[src/rtl/fm_pkg.sv]
// Shared types and helpers for the approximate FP multiplier pipeline.
package fm_pkg;

    // Operand special class; zero takes priority over infinity.
    typedef enum logic [1:0] {
        NORMAL = 2'd0,
        ZERO   = 2'd1,
        INF    = 2'd2
    } fm_class_e;

    // Exponent bias for an exp_w-bit exponent field.
    function automatic int unsigned fm_bias(input int unsigned exp_w);
        return (32'd1 << (exp_w - 32'd1)) - 32'd1;
    endfunction

    // Truncated-bit count: exponent magnitude banded by band_shift, capped at max_drop.
    function automatic int unsigned fm_drop_count(input int e_unb,
                                                  input int unsigned band_shift,
                                                  input int unsigned max_drop);
        int unsigned mag;
        mag = (e_unb < 0) ? 32'(-e_unb) : 32'(e_unb);
        mag = mag >> band_shift;
        return (mag > max_drop) ? max_drop : mag;
    endfunction

    // Signed zero encoding, right-aligned in a 64-bit word.
    function automatic logic [63:0] fm_zero_enc(input logic s,
                                                input int unsigned exp_w,
                                                input int unsigned man_w);
        logic [63:0] r;
        r = '0;
        r[exp_w + man_w] = s;
        return r;
    endfunction

    // Signed infinity encoding, right-aligned in a 64-bit word.
    function automatic logic [63:0] fm_inf_enc(input logic s,
                                               input int unsigned exp_w,
                                               input int unsigned man_w);
        logic [63:0] r;
        r = '0;
        for (int i = 0; i < 64; i++) begin
            if (i >= int'(man_w) && i < int'(man_w + exp_w)) begin
                r[i] = 1'b1;
            end
        end
        r[exp_w + man_w] = s;
        return r;
    endfunction

endpackage

[src/rtl/fm_drop_ctrl.sv]
// Precision control: number of low product bits to clear for a given unbiased exponent.
module fm_drop_ctrl
    import fm_pkg::*;
#(
    parameter int unsigned EXP_W      = 8,
    parameter int unsigned BAND_SHIFT = 4,
    parameter int unsigned MAX_DROP   = 7,
    parameter int unsigned DROP_W     = 4
) (
    input  logic [EXP_W+1:0]  e_unb,
    input  logic              approx,
    output logic [DROP_W-1:0] drop_c
);

    // Banded drop when approximation is enabled, otherwise exact.
    always_comb begin
        drop_c = '0;
        if (approx) begin
            drop_c = DROP_W'(fm_drop_count(int'($signed(e_unb)), BAND_SHIFT, MAX_DROP));
        end
    end

endmodule

[src/rtl/fm_approx_pipe.sv]
// Three-stage approximate floating-point multiplier with valid/ready flow control.
// Build option: FM_APPROX_SAT_EN saturates overflow to inf and underflow to zero;
// without it the exponent wraps to its low EXP_W bits.
module fm_approx_pipe
    import fm_pkg::*;
#(
    parameter int unsigned EXP_W      = 8,
    parameter int unsigned MAN_W      = 7,
    parameter int unsigned BAND_SHIFT = 4,
    parameter int unsigned MAX_DROP   = MAN_W,
    localparam int unsigned W         = 1 + EXP_W + MAN_W
) (
    input  logic         clk,
    input  logic         rst,
    input  logic         in_valid,
    output logic         in_ready,
    input  logic [W-1:0] in_a,
    input  logic [W-1:0] in_b,
    input  logic         in_approx,
    output logic         out_valid,
    input  logic         out_ready,
    output logic [W-1:0] out_data,
    output logic         out_ovf,
    output logic         out_unf
);

    localparam int unsigned EW     = EXP_W + 2;
    localparam int unsigned PW     = 2 * MAN_W + 2;
    localparam int unsigned FW     = MAN_W + 4;
    localparam int unsigned DROP_W = $clog2(MAX_DROP + 2);
    localparam int unsigned BIAS   = fm_bias(EXP_W);

    logic advance;

    // S1 combinational
    logic              sa, sb;
    logic [EXP_W-1:0]  ea, eb;
    logic [MAN_W-1:0]  ma, mb;
    logic [EW-1:0]     e_unb_c;
    logic [DROP_W-1:0] drop_c;
    fm_class_e         cls_c;

    // S1 registers
    logic              s1_valid, s1_s;
    logic [EW-1:0]     s1_e;
    logic [DROP_W-1:0] s1_drop;
    fm_class_e         s1_cls;
    logic [MAN_W-1:0]  s1_ma, s1_mb;

    // S2 combinational / registers
    logic [PW-1:0]     p_c;
    logic [FW-1:0]     f_c;
    logic              s2_valid, s2_s;
    logic [EW-1:0]     s2_e;
    fm_class_e         s2_cls;
    logic [FW-1:0]     s2_f;

    // S3 combinational
    logic [MAN_W-1:0]  mant_c;
    logic [EW-1:0]     e3_c;
    logic              ovf_c, unf_c;
    logic [W-1:0]      data_c;

    // Whole pipeline moves together unless a result is waiting on the consumer.
    assign advance  = !out_valid || out_ready;
    assign in_ready = advance;

    // S1: operand split, unbiased exponent and special classification.
    always_comb begin
        sa      = in_a[W-1];
        sb      = in_b[W-1];
        ea      = in_a[W-2 -: EXP_W];
        eb      = in_b[W-2 -: EXP_W];
        ma      = in_a[MAN_W-1:0];
        mb      = in_b[MAN_W-1:0];
        e_unb_c = EW'(ea) + EW'(eb) - EW'(2 * BIAS);
        cls_c   = NORMAL;
        if (ea == '0 || eb == '0) begin
            cls_c = ZERO;
        end else if (ea == '1 || eb == '1) begin
            cls_c = INF;
        end
    end

    fm_drop_ctrl #(
        .EXP_W      (EXP_W),
        .BAND_SHIFT (BAND_SHIFT),
        .MAX_DROP   (MAX_DROP),
        .DROP_W     (DROP_W)
    ) u_drop_ctrl (
        .e_unb  (e_unb_c),
        .approx (in_approx),
        .drop_c (drop_c)
    );

    // S1 stage register.
    always_ff @(posedge clk or posedge rst) begin
        if (rst) begin
            s1_valid <= 1'b0;
            s1_s     <= 1'b0;
            s1_e     <= '0;
            s1_drop  <= '0;
            s1_cls   <= NORMAL;
            s1_ma    <= '0;
            s1_mb    <= '0;
        end else if (advance) begin
            s1_valid <= in_valid;
            s1_s     <= sa ^ sb;
            s1_e     <= e_unb_c;
            s1_drop  <= drop_c;
            s1_cls   <= cls_c;
            s1_ma    <= ma;
            s1_mb    <= mb;
        end
    end

    // S2: exact significand product, keep the top FW bits, clear the dropped tail.
    always_comb begin
        p_c = PW'({1'b1, s1_ma}) * PW'({1'b1, s1_mb});
        f_c = FW'(p_c >> (MAN_W - 2));
        for (int i = 0; i < int'(FW); i++) begin
            if (i < int'(s1_drop)) begin
                f_c[i] = 1'b0;
            end
        end
    end

    // S2 stage register.
    always_ff @(posedge clk or posedge rst) begin
        if (rst) begin
            s2_valid <= 1'b0;
            s2_s     <= 1'b0;
            s2_e     <= '0;
            s2_cls   <= NORMAL;
            s2_f     <= '0;
        end else if (advance) begin
            s2_valid <= s1_valid;
            s2_s     <= s1_s;
            s2_e     <= s1_e;
            s2_cls   <= s1_cls;
            s2_f     <= f_c;
        end
    end

    // S3: normalise by one position at most, truncate, flag range and pack.
    always_comb begin
        if (s2_f[FW-1]) begin
            mant_c = s2_f[FW-2 -: MAN_W];
            e3_c   = s2_e + EW'(BIAS + 1);
        end else begin
            mant_c = s2_f[FW-3 -: MAN_W];
            e3_c   = s2_e + EW'(BIAS);
        end
        ovf_c  = !e3_c[EW-1] && (e3_c >= EW'((32'd1 << EXP_W) - 32'd1));
        unf_c  = e3_c[EW-1] || (e3_c == '0);
        data_c = {s2_s, e3_c[EXP_W-1:0], mant_c};
        case (s2_cls)
            ZERO: begin
                data_c = W'(fm_zero_enc(s2_s, EXP_W, MAN_W));
                ovf_c  = 1'b0;
                unf_c  = 1'b0;
            end
            INF: begin
                data_c = W'(fm_inf_enc(s2_s, EXP_W, MAN_W));
                ovf_c  = 1'b0;
                unf_c  = 1'b0;
            end
            default: begin
`ifdef FM_APPROX_SAT_EN
                if (ovf_c) begin
                    data_c = W'(fm_inf_enc(s2_s, EXP_W, MAN_W));
                end else if (unf_c) begin
                    data_c = W'(fm_zero_enc(s2_s, EXP_W, MAN_W));
                end
`endif
            end
        endcase
    end

    // Output register; holds steady while the consumer stalls.
    always_ff @(posedge clk or posedge rst) begin
        if (rst) begin
            out_valid <= 1'b0;
            out_data  <= '0;
            out_ovf   <= 1'b0;
            out_unf   <= 1'b0;
        end else if (advance) begin
            out_valid <= s2_valid;
            out_data  <= data_c;
            out_ovf   <= ovf_c;
            out_unf   <= unf_c;
        end
    end

endmodule

[config.mk]
export PLATFORM = ihp-sg13g2
export DESIGN_NAME = fm_approx_pipe
export DESIGN_NICKNAME = d
export VERILOG_FILES = /design/src/rtl/fm_pkg.sv /design/src/rtl/fm_drop_ctrl.sv /design/src/rtl/fm_approx_pipe.sv
export SDC_FILE = /design/constraint.sdc
export NUM_CORES = 1
export LEC_CHECK = 0
export ABC_AREA = 1
export BUFFER_PORTS_ARGS = -buffer_cell sg13g2_buf_4
export CAP_MARGIN = 20
export CORE_MARGIN = 25
export CORE_UTILIZATION = 55
export DETAILED_ROUTE_END_ITERATION = 6
export PLACE_DENSITY = 0.75
export SLEW_MARGIN = 20
export SYNTH_ARGS = -nofsm -noshare
export SYNTH_HDL_FRONTEND = slang
export SYNTH_HIERARCHICAL = 1
export SYNTH_SLANG_ARGS = --single-unit
[constraint.sdc]
create_clock -name clk -period 4.6 [get_ports clk]
set_input_delay 0.92 -clock clk [delete_from_list [all_inputs] [get_ports clk]]
set_output_delay 0.92 -clock clk [all_outputs]
set_load 0.1 [all_outputs]
[ihp-sg13g2_excerpts/config.mk]
# From ihp-sg13g2/config.mk (excerpt)
# A value set with ?= is a default, which the design's own settings replace.
export DONT_USE_CELLS += \
sg13g2_lgcp_1 \
sg13g2_sighold \
sg13g2_slgcp_1 \
sg13g2_dfrbp_2
export MIN_ROUTING_LAYER    ?= Metal2
export MAX_ROUTING_LAYER    ?= Metal5
[ihp-sg13g2_excerpts/tech.lef]
# From ihp-sg13g2/lef/sg13g2_tech.lef (excerpt)
LAYER Metal2
  TYPE ROUTING ;
  DIRECTION VERTICAL ;
  PITCH 0.48 ;
  WIDTH 0.20 ;
END Metal2
LAYER Metal3
  TYPE ROUTING ;
  DIRECTION HORIZONTAL ;
  PITCH 0.42 ;
  WIDTH 0.20 ;
END Metal3
LAYER Metal4
  TYPE ROUTING ;
  DIRECTION VERTICAL ;
  PITCH 0.48 ;
  WIDTH 0.20 ;
END Metal4
LAYER Metal5
  TYPE ROUTING ;
  DIRECTION HORIZONTAL ;
  PITCH 0.42 ;
  WIDTH 0.20 ;
END Metal5
# From ihp-sg13g2/lef/sg13g2_stdcell.lef (excerpt)
SITE CoreSite
  CLASS CORE ;
  SIZE 0.48 BY 3.78 ;
END CoreSite
[ihp-sg13g2_excerpts/setRC.tcl]
# From ihp-sg13g2/setRC.tcl (excerpt)
# Resistance in kohm and capacitance in pF, per um of wire. Final timing uses extracted values instead.
set_layer_rc -layer Metal2 -resistance 2.53519E-03 -capacitance 1.69121E-04
set_layer_rc -layer Metal3 -resistance 1.54329E-03 -capacitance 1.82832E-04
set_layer_rc -layer Metal4 -resistance 6.31424E-04 -capacitance 1.66454E-04
set_layer_rc -layer Metal5 -resistance 6.84051E-04 -capacitance 8.57431E-05
set_wire_rc -signal -resistance 2.07259E-03 -capacitance 1.73072E-04
set_wire_rc -clock -resistance 2.48603E-03 -capacitance 1.44812E-04
[ihp-sg13g2_excerpts/cells.lib]
/* An excerpt, not the whole library; the values are those that the flow read. Cells: for some kinds
   of gate, the type with the most instances after synthesis (run 1). Some cells of the worst setup
   path after synthesis (run 1) are included. Some of that path's arcs have their delay table, in
   full. Of an arc's conditions, only those that set its delay on the path are kept. Further tables
   are examples, with their first few index points only. Everything else is left out. */
/* ihp-sg13g2/lib/sg13g2_stdcell_typ_1p20V_25C.lib */
library (sg13g2_stdcell_typ_1p20V_25C) {
  delay_model : table_lookup;
  capacitive_load_unit (1,pf);
  leakage_power_unit : "1pW";
  time_unit : "1ns";
  voltage_unit : "1V";
  nom_temperature : 25;
  nom_voltage : 1.2;
  operating_conditions (sg13g2_stdcell_typ_1p20V_25C) {
    process : 1;
    temperature : 25;
    voltage : 1.2;
  }
  lu_table_template (TIMING_DELAY_7x7ds1) {
    variable_1 : input_net_transition;
    variable_2 : total_output_net_capacitance;
  }
  power_lut_template (passive_POWER_7x1ds1) {
    variable_1 : input_transition_time;
  }
  cell (sg13g2_a21oi_1) {
    area : 9.072;
    cell_leakage_power : 114.477;
    pin (Y) {
      direction : "output";
      function : "!((A1*A2)+B1)";
      timing () {
        related_pin : "B1";
        timing_sense : negative_unate;
        timing_type : combinational;
        when : "(A1 * !A2)";
        cell_fall (TIMING_DELAY_7x7ds1) {
          index_1 ("0.0186, 0.0966, 0.174, 0.3294, 0.6408, 1.263, 2.5074");
          index_2 ("0.001, 0.0234, 0.039, 0.0648, 0.108, 0.18, 0.3");
          values ( \
            "0.0222611, 0.0743531, 0.10908, 0.166455, 0.262454, 0.422416, 0.68893", \
            "0.0440485, 0.120523, 0.158282, 0.216673, 0.31273, 0.47274, 0.739557", \
            "0.0556424, 0.155019, 0.199287, 0.263072, 0.361697, 0.521813, 0.78804", \
            "0.0705636, 0.206756, 0.263456, 0.340963, 0.451861, 0.618426, 0.885465", \
            "0.0902977, 0.282609, 0.35997, 0.462048, 0.600134, 0.793414, 1.07854", \
            "0.11463, 0.387467, 0.498386, 0.638619, 0.826027, 1.07259, 1.41312", \
            "0.142128, 0.521548, 0.682962, 0.887897, 1.14802, 1.48885, 1.93339" \
          );
        }
      }
    }
    pin (A1) {
      direction : "input";
      capacitance : 0.00301392;
    }
    pin (A2) {
      direction : "input";
      capacitance : 0.00304949;
    }
    pin (B1) {
      direction : "input";
      capacitance : 0.00287829;
    }
  }
  cell (sg13g2_dfrbpq_1) {
    area : 48.9888;
    cell_leakage_power : 510.516;
    pin (Q) {
      direction : "output";
      function : "IQ";
    }
    pin (CLK) {
      direction : "input";
      capacitance : 0.00276968;
      internal_power () {
        rise_power (passive_POWER_7x1ds1) {
          index_1 ("0.0186, 0.0966, 0.174");
          values ( \
            "0.0110468, 0.0106605, 0.0106869" \
          );
        }
      }
    }
    pin (D) {
      direction : "input";
      capacitance : 0.00141962;
    }
    pin (RESET_B) {
      direction : "input";
      capacitance : 0.00508666;
    }
    ff (IQ,IQN) {
      clear : "RESET_B'";
      clocked_on : "CLK";
      next_state : "D";
    }
  }
  cell (sg13g2_inv_1) {
    area : 5.4432;
    cell_leakage_power : 63.0032;
    pin (Y) {
      direction : "output";
      function : "!(A)";
    }
    pin (A) {
      direction : "input";
      capacitance : 0.00286745;
    }
  }
  cell (sg13g2_nand2_1) {
    area : 7.2576;
    cell_leakage_power : 81.2456;
    pin (Y) {
      direction : "output";
      function : "!(A*B)";
      timing () {
        related_pin : "B";
        timing_sense : negative_unate;
        timing_type : combinational;
        cell_fall (TIMING_DELAY_7x7ds1) {
          index_1 ("0.0186, 0.0966, 0.174, 0.3294, 0.6408, 1.263, 2.5074");
          index_2 ("0.001, 0.0234, 0.039, 0.0648, 0.108, 0.18, 0.3");
          values ( \
            "0.0350609, 0.128175, 0.191859, 0.297118, 0.473446, 0.766725, 1.25585", \
            "0.0596944, 0.16506, 0.229528, 0.335047, 0.5114, 0.805367, 1.2942", \
            "0.0739712, 0.196359, 0.264002, 0.370969, 0.547623, 0.84148, 1.33094", \
            "0.0923331, 0.247586, 0.323694, 0.43819, 0.618674, 0.913244, 1.40263", \
            "0.116725, 0.327295, 0.421046, 0.55329, 0.750662, 1.05624, 1.54838", \
            "0.151386, 0.445147, 0.56843, 0.735453, 0.970356, 1.31214, 1.83084", \
            "0.202186, 0.606791, 0.781096, 1.00635, 1.30755, 1.72415, 2.31785" \
          );
        }
      }
    }
    pin (A) {
      direction : "input";
      capacitance : 0.00288593;
    }
    pin (B) {
      direction : "input";
      capacitance : 0.00297812;
    }
  }
  cell (sg13g2_o21ai_1) {
    area : 9.072;
    pin (Y) {
      direction : "output";
      function : "!((A1+A2)*B1)";
      timing () {
        related_pin : "B1";
        timing_sense : negative_unate;
        timing_type : combinational;
        when : "(!A1 * A2)";
        cell_fall (TIMING_DELAY_7x7ds1) {
          index_1 ("0.0186, 0.0966, 0.174, 0.3294, 0.6408, 1.263, 2.5074");
          index_2 ("0.001, 0.0234, 0.039, 0.0648, 0.108, 0.18, 0.3");
          values ( \
            "0.0305325, 0.125421, 0.189685, 0.295857, 0.473533, 0.769475, 1.2627", \
            "0.0513187, 0.164905, 0.230136, 0.336448, 0.514298, 0.81075, 1.30396", \
            "0.0623565, 0.198658, 0.268314, 0.376429, 0.554242, 0.850408, 1.34397", \
            "0.0764785, 0.250706, 0.332275, 0.450627, 0.633447, 0.929889, 1.42266", \
            "0.0946925, 0.325776, 0.429484, 0.57201, 0.778373, 1.08925, 1.58432", \
            "0.116567, 0.429012, 0.565673, 0.750947, 1.00547, 1.36629, 1.89842", \
            "0.139551, 0.558188, 0.747135, 0.995308, 1.33004, 1.78661, 2.42144" \
          );
        }
      }
    }
    pin (A1) {
      direction : "input";
      capacitance : 0.00337155;
    }
    pin (A2) {
      direction : "input";
      capacitance : 0.0033406;
    }
    pin (B1) {
      direction : "input";
      capacitance : 0.00320963;
    }
  }
}
* The excerpt's cells in the synthesized netlist (run 1)
** Cells by type
- nand2_1 :: number 170, area 1233.8 um^2
- inv_1 :: number 135, area 734.8 um^2
- dfrbpq_1 :: number 74, area 3625.2 um^2
- a21oi_1 :: number 67, area 607.8 um^2
- o21ai_1 :: number 51, area 462.7 um^2
- other types (29) :: number 391, area 4327.1 um^2
- all cells :: number 888, area 10991.4 um^2

* Slew, load and delay along the worst setup path after synthesis (run 1)
Ideal clock, no wire load.
** Start of the path
- Path kind :: input-to-reg
- Arrival at the input port :: 0.9200 ns
** Arcs
- xor2_1 :: arc A to X, transitions fall to fall, slew at the input 0.0000 ns, load 0.0073 pF, arc delay 0.0980 ns
- xnor2_1 :: arc B to Y, transitions fall to fall, slew at the input 0.0604 ns, load 0.0081 pF, arc delay 0.1184 ns
- a21oi_1 :: arc A1 to Y, transitions fall to rise, slew at the input 0.0718 ns, load 0.0074 pF, arc delay 0.1033 ns
- nand2b_1 :: arc A_N to Y, transitions rise to rise, slew at the input 0.0895 ns, load 0.0033 pF, arc delay 0.0892 ns
- o21ai_1 :: arc B1 to Y, transitions rise to fall, slew at the input 0.0388 ns, load 0.0079 pF, arc delay 0.0666 ns
- nand2_1 :: arc A to Y, transitions fall to rise, slew at the input 0.0677 ns, load 0.0033 pF, arc delay 0.0439 ns
- o21ai_1 :: arc B1 to Y, transitions rise to fall, slew at the input 0.0377 ns, load 0.0079 pF, arc delay 0.0662 ns
- nand2_1 :: arc A to Y, transitions fall to rise, slew at the input 0.0677 ns, load 0.0033 pF, arc delay 0.0439 ns
- o21ai_1 :: arc B1 to Y, transitions rise to fall, slew at the input 0.0377 ns, load 0.0079 pF, arc delay 0.0662 ns
- nand2_1 :: arc A to Y, transitions fall to rise, slew at the input 0.0677 ns, load 0.0033 pF, arc delay 0.0439 ns
- o21ai_1 :: arc B1 to Y, transitions rise to fall, slew at the input 0.0377 ns, load 0.0079 pF, arc delay 0.0662 ns
- nand2_1 :: arc A to Y, transitions fall to rise, slew at the input 0.0677 ns, load 0.0066 pF, arc delay 0.0554 ns
- nand3b_1 :: arc B to Y, transitions rise to fall, slew at the input 0.0500 ns, load 0.0090 pF, arc delay 0.1160 ns
- inv_1 :: arc A to Y, transitions fall to rise, slew at the input 0.1024 ns, load 0.0122 pF, arc delay 0.0853 ns
- inv_1 :: arc A to Y, transitions rise to fall, slew at the input 0.0709 ns, load 0.0090 pF, arc delay 0.0579 ns
- nor3_1 :: arc A to Y, transitions fall to rise, slew at the input 0.0430 ns, load 0.0031 pF, arc delay 0.1034 ns
- nand2_1 :: arc B to Y, transitions rise to fall, slew at the input 0.0810 ns, load 0.0055 pF, arc delay 0.0754 ns
- nand2_2 :: arc A to Y, transitions fall to rise, slew at the input 0.0496 ns, load 0.0091 pF, arc delay 0.0412 ns
- a21oi_1 :: arc A2 to Y, transitions rise to fall, slew at the input 0.0420 ns, load 0.0031 pF, arc delay 0.0613 ns
- nor2_1 :: arc A to Y, transitions fall to rise, slew at the input 0.0414 ns, load 0.0030 pF, arc delay 0.0604 ns
- a21oi_1 :: arc B1 to Y, transitions rise to fall, slew at the input 0.0582 ns, load 0.0014 pF, arc delay 0.0346 ns
** At the end point
- Data arrival time :: 2.4170 ns
- Data required time :: 4.4739 ns
- Path slack :: 2.0569 ns

==> qor.yml, run 1 <==
mostFrequentLayoutCell: "nand2_1"
io_pins: 57
final-hold-violation-count: 0
tap_cells: 0
fin_crit_sh: 0.571
rows: 37
cts_buffer_depth: 2
fin_tns_setup_ns: 0
synth_area_um2: 11000
ys_seq_area_frac: 0.330
endpoint_kind: "output port"
grt_usage: 0.0665
multi_input_area_um2: 6170
synth_area_leaders: "dfrbpq_1 (33%), nand2_1 (11%), xnor2_1 (6.9%)"
clock_latency_ns: 0.30
antenna_found_initial: 0
synth.avg_cell_area_um2: 12.4
crit_fanout: 8
dieHeight_um: 191
violations: "fanout limit"
die_w_um: 191
dp_cells: 955
setup_ws_ns: 1.97
critPathMaxStageDelay_ns: 0.28
ys_warn_count: 4
synth_seq_cells: 74
cp.arrival_ns: 1.71
pre_cts_ws_ns: 1.82
grt_start_max_net_pins: 17
nets: 1011
syn-num-nets: 925
mostFrequentLayoutCells: "nand2_1 (170), inv_1 (141), dfrbpq_1 (74)"
postCtsSetupBuffers: 0
crit_top_cell: "buf_4"
synth_cell_type_count: 34
whs_ns: 0.295
hpwl_um: 14200
fill_cells: 1094
antenna_cells: 0
powerDensity_nw_per_um2: 330
drc: 0
ant_nets: 0
postCtsHoldBufs: 0
maxSlewViolCount: 0
cp.required_ns: 3.68
syn_inst: 888
htreeDepth: 4
floorplan.core_area_um2: 19700
grt_pass1_vias: 5272
drive_gt1_frac: 0.135
yosysTopAreaCellShare: 0.330
register_area_um2: 3630
wirelength_um: 17100
viasPerCell: 5.33
grt_pass1_wl_um: 29200
place.gp.congestion: 0.490
worst_slew_pin_slew_ns: 0.364
port_buffers: 56
path_cells: "buf_4 > nor2b_1 > inv_1 > buf_4"
status: "complete, but fails checks"
setup_viol: 0
synthFlopType: "dfrbpq_1"
clock_sinks: 74
start_util: 0.559
gr-total-overflow: 0
worst_hold_path_type: "reg -> reg"
vdd_drop_max_uv: 17400
crit_type: "in -> out"
clkTransAtPathRegs_ns: 0.03
relSlewSlack: 0.855
max_freq_mhz: 381
avgRoutedWirePerCell_um: 17.5
drtPass1Iterations: 4
drv_fanout: 1
drt_iter0_markers: 237
area_delta_synth_final_pct: 13.4
skew_ns: 0.0127
rsz0062_at_grt: "no"
cp-start-kind: "primary input"
cts_resized: 0
route.vias.total: 5208
numCtsBuffers: 17
maxCapViolCount: 0
cts_tree: "built"
dieArea_um2: 36600
slowest_stage: "nor2b_1"
synth_top_cell_by_area: "dfrbpq_1"
min_period_ns: 2.63
layoutNonFillerInstCount: 978
cts-root-buf: "buf_8"
leakage_nw: 519
[stage by stage]
stage	instance area, µm²	power [mW]	utilization
final	12500	4.11	0.634
after floorplan	11000	3.02	-
after detailed placement	11700	3.37	0.594
after global placement	11700	3.33	0.594
after global routing	12500	4.41	0.634
after CTS	12500	4.13	0.634
[final cells by class]
| cell class | instances | share of cell area |
|---|---|---|
| Sequential cell | 74 | 0.291 |
| Tie cell | 1 | 0.000582 |
| Timing Repair Buffer | 97 | 0.0891 |
| Clock buffer | 17 | 0.0601 |
| Clock inverter | 6 | 0.00262 |
| Multi-Input combinational cell | 644 | 0.495 |
| Inverter | 139 | 0.0616 |
[critical path: cells and delay by family]
family,cells,cell delay [ns]
simple gates,1,0.28
buf+inv,3,0.51
[sequential cells by signal (all words and copies together) (netlist names), 4 cells and up]
register,cells
s1_ma,7
s1_mb,7
s2_e,10
s1_e,10
s2_f,9
s1_drop,4
out_data,16
[routing by layer]
metal | track usage | up-vias | wire length, µm
Metal3 | 0.109 | 41 | 7580
Metal2 | 0.163 | 2150 | 9290
Metal4 | 0 | 0 | 227
Metal5 | 0 | - | 0
Metal1 | - | 3017 | -
[cell families after synthesis]
logic type      count (synthesis)  synth area share
flops                          74             0.330
compound gates                132             0.113
xor+xnor                       79             0.104
mux                            16            0.0264
other cells                     1          0.000660
simple gates                  417             0.318
buf+inv                       169             0.108
[power breakdown]
| group | internal (mW) | switching [mW] |
|---|---|---|
| sequential | 1.12 | 0.0789 |
| combinational | 0.834 | 1.34 |
| clock | 0.523 | 0.214 |
[cells in the mapped netlist (2+ instances only)]
library cell    n
nand2_1       170
inv_1         135
dfrbpq_1       74
nand3_1        69
a21oi_1        67
nor2_1         67
xnor2_1        52
o21ai_1        51
nand2_2        41
xor2_1         27
nand2b_1       24
buf_1          16
mux2_1         16
buf_8          12
nor2b_1        10
nor2_2          8
a22oi_1         6
nor4_1          6
nor3_1          5
a21o_1          4
and2_1          4
a21oi_2         3
inv_2           3
nand3b_1        3
nand4_1         3
buf_2           2
nand2b_2        2
or2_1           2
[path summary, 6_finish.rpt]
| path | to | slack (ns) | cells after the start | start |
|---|---|---|---|---|
| hold reg to reg | out_valid | 0.29 | 2 | s2_valid |
| max in group asynchronous | out_data[11] | 2.62 | 7 | rst |
| min in group asynchronous | s1_ma[3] | 0.85 | 2 | rst |
| setup reg to reg | s2_f[9] | 2.22 | 23 | s1_mb[4] |
| hold / removal | out_valid | 0.29 | 2 | s2_valid |
| setup / recovery | in_ready | 1.97 | 4 | out_ready |
Note: power is estimated with default switching activity, not from simulation.
==> inputs of run 2 (changes only) <==
--- a/config.mk
+++ b/config.mk
@@ -5,13 +5,13 @@
 export SDC_FILE = /design/constraint.sdc
 export NUM_CORES = 1
 export LEC_CHECK = 0
-export ABC_AREA = 1
+export ABC_AREA = 0
 export BUFFER_PORTS_ARGS = -buffer_cell sg13g2_buf_4
 export CAP_MARGIN = 20
 export CORE_MARGIN = 25
 export CORE_UTILIZATION = 55
 export DETAILED_ROUTE_END_ITERATION = 6
-export PLACE_DENSITY = 0.75
+export PLACE_DENSITY = 0.77
 export SLEW_MARGIN = 20
 export SYNTH_ARGS = -nofsm -noshare
 export SYNTH_HDL_FRONTEND = slang
==> constraint.sdc (replaced) <==
create_clock -name clk -period 2.3 [get_ports clk]
set_input_delay 0.46 -clock clk [delete_from_list [all_inputs] [get_ports clk]]
set_output_delay 0.46 -clock clk [all_outputs]
set_load 0.1 [all_outputs]
==> run 2 against run 1 <==
The run ends with fanout limit, setup timing unresolved; critical endpoint is now s2_f[7]; hold slack worse by 0.0092 ns; critical path type is now reg -> reg; highest routed layer is now Metal5; sequential share of layout area down 5.8 points; largest cell class unchanged; cell count up 26%.
==> qor.yml, run 2 <==
mostFrequentLayoutCells: "buf_1 (247), o21ai_1 (108), nand2_1 (106)"
register_area_um2: 3640
place.gp.congestion: 0.507
critPathMaxStageDelay_ns: 0.23
setup_ws_ns: -0.167
gr-total-overflow: 0
pwr-share-clk: 0.161
grt_busiest_layer: "Metal2"
skew_ns: 0.0151
multi_input_area_um2: 7840
htreeDepth: 4
grt_pass1_wl_um: 43100
drv_fanout: 1
cts-root-buf: "buf_8"
dieArea_um2: 40200
crit_fanout: 6
crit_type: "reg -> reg"
clock_sinks: 74
grt_start_max_net_pins: 17
yosysMostFrequentCell: "nand2_1"
setup_viol: 7
maxCapViolCount: 0
yosysTopAreaCellShare: 0.291
leakage_nw: 505
clkTransAtPathRegs_ns: 0.03
synth_top_cell_by_area: "dfrbpq_1"
wl_metal4_um: 1410
largest_register: "out_data"
worst_slew_pin_slew_ns: 0.287
rows: 39
switching_power_mw: 3.64
status: "complete, but fails checks"
drt-metal2-wl_um: 14000
synth_area_leaders: "dfrbpq_1 (29%), o21ai_1 (7.9%), xnor2_1 (7.3%)"
rsz0062_at_grt: "yes"
synth_top_cells_by_count: "nand2_1 (110), o21ai_1 (108), dfrbpq_1 (74), xnor2_1 (63), a21oi_1 (62)"
largest_reg_flops: 16
grt_pass1_vias: 7232
drive_gt1_frac: 0.127
die_w_um: 201
ff2ff_setup_slack_ns: -0.17
min_period_ns: 2.47
floorplan.core_area_um2: 22100
metal3_usage: 0.137
grtUsagemetal2: 0.227
mostFrequentLayoutCell: "buf_1"
synth_area_um2: 12500
p_int_mw: 5.68
antenna_found_initial: 0
p_comb_frac: 0.560
port_buffers: 56
drt_iter0_markers: 655
final-hold-violation-count: 0
syn-num-nets: 974
cp.arrival_ns: 2.64
post-route-util: 0.709
drc: 0
synth.avg_cell_area_um2: 13.3
avgRoutedWirePerCell_um: 21.5
syn_inst: 937
antenna_cells: 0
relSlewSlack: 0.886
nets: 1261
io_pins: 57
pre_cts_ws_ns: -0.259
start_util: 0.565
crit_top_cell: "buf_1"
grt_use_metal4: 0.00413
postCtsHoldBufs: 0
violations: "fanout limit, setup timing"
grt_usage: 0.0894
tap_cells: 0
hpwl_um: 20900
powerDensity_nw_per_um2: 595
numCtsBuffers: 17
route.vias.total: 7444
swShare: 0.390
metal3_length_um: 11000
cts_tree: "built"
dieHeight_um: 201
synth_seq_cells: 74
ant_nets: 0
cp-start-kind: "register"
maxSlewViolCount: 0
ys_seq_area_frac: 0.291
cp.required_ns: 2.47
wirelength_um: 26400
path_cells: "buf_1 > nand2_2 > xor2_1 > buf_1 > o21ai_1 > and2_1 > mux2_1 > a221oi_1 > nand4_1 > a221oi_1 > o21ai_1 > a21o_2 > a21o_1 > buf_1 > xnor2_1 > nor3_2 > a21o_1"
slowest_stage: "dfrbpq_2"
drtPass1Iterations: 5
worst_hold_path_type: "reg -> reg"
clock_latency_ns: 0.30
pwr-share-seq: 0.279
ys_warn_count: 4
endpoint_kind: "register"
fill_cells: 1090
synthFlopType: "dfrbpq_1"
area_delta_synth_final_pct: 25.5
largest_registers: "out_data (16), s1_e (10), s2_e (10)"
synth_cell_type_count: 36
cts_buffer_depth: 2
max_freq_mhz: 405
viasPerCell: 6.06
vdd_drop_max_uv: 18700
fin_crit_sh: 1.07
==> run 2: path summary, 6_finish.rpt <==
check / depth (start not counted) / from / endpoint
min in group asynchronous: 2 / rst / s2_e[8]
hold reg to reg: 2 / out_data[11] / out_data[11]
max in group asynchronous: 5 / rst / out_data[15]
setup reg to reg: 17 / s1_ma[2] / s2_f[7]
setup / recovery: 17 / s1_ma[2] / s2_f[7]
hold / removal: 2 / out_data[11] / out_data[11]
==> run 2: power by group through the flow <==
stage | sequential, mW | combinational, mW | clock [mW]
after CTS | 2.60 | 5.06 | 1.51
final | 2.60 | 5.22 | 1.50
after global placement | 2.59 | 4.76 | 0
after floorplan | 2.96 | 3.15 | 0
after global routing | 2.64 | 5.72 | 1.56
after detailed placement | 2.60 | 4.88 | 0
==> run 2: kinds of logic (layout without fill, tap and decap cells) <==
logic type,after synthesis,in the layout,synth area share
other,1,1,0.000582
and+or+nand+nor,365,365,0.255
AOI/OAI and AO/OA,242,242,0.195
DFF,74,74,0.291
muxes,43,43,0.0626
xor gates and xnor gates,92,92,0.107
buffers and inverters,120,411,0.0900
==> run 2: what timing repair did <==
item,in CTS,in global routing
setup buffers,14,7
gates resized for setup,24,14
endpoints found under the setup margin,7,11
pin swaps,34,25
gates cloned,0,0
==> run 2: area by class of cell <==
cell class / instances / area share
tie cells: 1 / 0.000464
clock inverters: 6 / 0.00209
clock buffers: 17 / 0.0479
repair buffers: 344 / 0.201
multi-input cells: 742 / 0.501
inverters: 44 / 0.0155
flip-flops and latches: 74 / 0.233
==> run 2: layer usage <==
layer / vias to the layer above / part of all wire
Metal4: 2 / 0.053
Metal3: 274 / 0.42
Metal5: - / 0.00045
Metal2: 3301 / 0.53
Metal1: 3867 / -
==> run 2: through the flow <==
step / TNS [ns] / hold WS [ns] / instance area, µm² / instances / total power, mW
global route: -2.63 / 0.286 / 15700 / 1228 / 9.93
detailed placement: -1.36 / 0.283 / 14600 / 1184 / 7.48
global placement: -0.660 / 0.276 / 14600 / 1184 / 7.35
CTS: -0.193 / 0.291 / 15500 / 1221 / 9.17
finish: -0.683 / 0.286 / 15700 / 1228 / 9.32
floorplan: -0.0421 / 0.262 / 12500 / 937 / 6.11
==> run 2: critical path, delay by kind of cell, from the launching register on <==
family	cells	cell delay, ns
muxes	1	0.18
buffers and inverters	3	0.27
xor gates and xnor gates	2	0.26
AOI/OAI and AO/OA	7	0.93
DFF	1	0.23
and+or+nand+nor	4	0.45
==> inputs of run 3 (changes only) <==
--- a/config.mk
+++ b/config.mk
@@ -15,5 +15,4 @@
 export SLEW_MARGIN = 20
 export SYNTH_ARGS = -nofsm -noshare
 export SYNTH_HDL_FRONTEND = slang
-export SYNTH_HIERARCHICAL = 1
 export SYNTH_SLANG_ARGS = --single-unit
==> run 3 against run 2 <==
Via count rose by 11%; critical endpoint is now s2_f[3]; the run still ends with fanout limit, setup timing unresolved; wire length increased by 12%; sequential share of layout area shrank 2.1 points; critical path type unchanged; highest routed layer is now Metal4.
==> qor.yml, run 3 <==
synthFlopType: "dfrbpq_1"
fin_tns_setup_ns: -0.801
final-hold-violation-count: 0
crit_type: "reg -> reg"
register_area_um2: 3590
gr-total-overflow: 0
setup_ws_ns: -0.170
clock_sinks: 73
min_period_ns: 2.47
crit_top_cell: "buf_1"
syn-num-nets: 1063
whs_ns: 0.281
synth_seq_cells: 73
total_power_mw: 10.1
route.vias.total: 8259
endpoint_kind: "register"
cp-start-kind: "register"
start_util: 0.568
pre_cts_ws_ns: -0.155
postCtsHoldBufs: 0
grtUsagemetal2: 0.232
violations: "fanout limit, setup timing"
worstReg2RegStart: "s1_ma[3]"
rr_endpoint: "s2_f[3]"
grt_use_metal4: 0.000730
yosysMostFrequentCell: "o21ai_1"
drv_fanout: 1
max_freq_mhz: 405
drc: 0
synth.avg_cell_area_um2: 13.0
path_cells: "nand2_2 > xor2_1 > mux2_1 > o21ai_1 > a21oi_2 > o21ai_1 > buf_1 > and4_1 > or2_1 > buf_1 > xnor2_1 > buf_1 > buf_1 > buf_1 > buf_1 > xor2_1 > nor3_2 > a21o_1"
relSlewSlack: 0.883
synth_area_um2: 13300
drtPass1Iterations: 5
largest_registers: "out_data (16), s1_e (10), s2_e (10)"
cts-root-buf: "buf_8"
critPathMaxStageDelay_ns: 0.22
tap_cells: 0
worst_hold_path_type: "reg -> reg"
grt_start_max_net_pins: 17
yosysTopAreaCellShare: 0.268
synth_top_cell_by_area: "dfrbpq_1"
holdPathEnd: "out_valid"
reg2regPathDepth: 18
numCtsBuffers: 17
multi_input_area_um2: 8740
viasPerCell: 6.15
grt_pass1_wl_um: 47200
floorplan.core_area_um2: 23400
synth_area_leaders: "dfrbpq_1 (27%), o21ai_1 (8.2%), xnor2_1 (6.5%)"
area_delta_synth_final_pct: 27.2
grt_busiest_layer: "Metal2"
htreeDepth: 4
port_buffers: 56
status: "complete, but fails checks"
syn_inst: 1026
mostFrequentLayoutCell: "buf_1"
setup_viol: 6
mostFrequentLayoutCells: "buf_1 (267), o21ai_1 (120), nand2_1 (108)"
synth_cell_type_count: 34
cts_tree: "built"
ys_warn_count: 1
maxCapViolCount: 0
synth_top_cells_by_count: "o21ai_1 (120), nand2_1 (112), a21oi_1 (77), nor2_1 (77), dfrbpq_1 (73)"
antenna_cells: 0
fill_cells: 1124
grt_usage: 0.0914
place.gp.congestion: 0.522
dieHeight_um: 206
slowest_stage: "dfrbpq_2"
cts_buffer_depth: 2
cp.required_ns: 2.48
drt_iter0_markers: 663
die_w_um: 206
ff2ff_setup_slack_ns: -0.17
hpwl_um: 23100
whs_path_depth: 1
fin_crit_sh: 1.07
vdd_drop_max_uv: 14500
leakage_nw: 528
crit_fanout: 4
maxSlewViolCount: 0
dieArea_um2: 42300
avgRoutedWirePerCell_um: 22.1
largest_register: "out_data"
antenna_found_initial: 0
wirelength_um: 29700
rsz0062_at_grt: "yes"
ant_nets: 0
grt_pass1_vias: 7883
powerDensity_nw_per_um2: 594
clkTransAtPathRegs_ns: 0.03
io_pins: 57
metal3_usage: 0.142
cp.arrival_ns: 2.65
largest_reg_flops: 16
rows: 40
drive_gt1_frac: 0.136
worstHoldStart: "s2_valid"
ys_seq_area_frac: 0.268
clock_latency_ns: 0.30
skew_ns: 0.00806
worst_slew_pin_slew_ns: 0.293
nets: 1376
-- run 3: changes by cell type in the layout (fill, tap and decap cells not counted), moves of 8 or more --
| cell | delta |
|---|---|
| a21oi_1 | +13 |
| and3_1 | +11 |
| buf_1 | +20 |
| buf_2 | +8 |
| buf_8 | +9 |
| inv_1 | -8 |
| nor2_1 | +14 |
| o21ai_1 | +12 |
-- run 3: metal layers --
| metal | up-vias | wire (µm) |
|---|---|---|
| Metal1 | 4262 | - |
| Metal2 | 3680 | 15400 |
| Metal3 | 317 | 12600 |
| Metal4 | 0 | 1660 |
| Metal5 | - | 0 |
-- run 3: repair_timing --
item	4_1_cts	5_1_grt
pin swaps	25	57
hold endpoints to repair	0	0
setup buffers	21	26
endpoints found under the setup margin	5	9
resized for setup	26	39
-- run 3: critical path: cells and delay by family (launching register included) --
family	cells	cell delay, ns
AOI/OAI and AO/OA	4	0.59
xor gates and xnor gates	3	0.44
buffers and inverters	6	0.51
DFF	1	0.22
muxes	1	0.22
and+or+nand+nor	4	0.38
-- run 3: cells by family after synthesis --
logic type             share of synthesized area
buffers and inverters                     0.0866
AND/OR/NAND/NOR                            0.283
multiplexers                              0.0599
XOR/XNOR                                  0.0970
AO/OA/AOI/OAI                              0.205
flip-flops                                 0.268
-- run 3: layout make-up --
class	count	share of cell area
repair buffers	384	0.215
inverters	34	0.0110
clock buffers	17	0.0442
flip-flops and latches	73	0.212
multi-input cells	829	0.516
clock inverters	7	0.00225
-- run 3: worst max path at each step --
stage                       to     start  cells past startpoint
global route           s2_f[3]  s1_ma[0]                     20
global placement       s2_f[7]  s1_mb[5]                     16
detailed placement     s2_f[8]  s1_mb[5]                     16
finish                 s2_f[3]  s1_ma[3]                     18
floorplan           s1_drop[0]   in_b[7]                     16
CTS                   s2_f[10]  s1_ma[3]                     18
-- run 3: power by group --
group          internal (mW)  switching [mW]  total (mW)
combinational           2.66            3.31        5.97
clock                   1.05           0.456        1.51
sequential              2.34           0.256        2.59
total                   6.05            4.02        10.1
-- run 3: metrics by stage --
| stage | cell area [µm²] | instances | utilization |
|---|---|---|---|
| final | 17000 | 1344 | 0.723 |
| after global routing | 17000 | 1344 | 0.723 |
| after CTS | 16600 | 1328 | 0.709 |
| after detailed placement | 15600 | 1283 | 0.663 |
| after global placement | 15600 | 1283 | 0.663 |
| after floorplan | 13300 | 1026 | - |
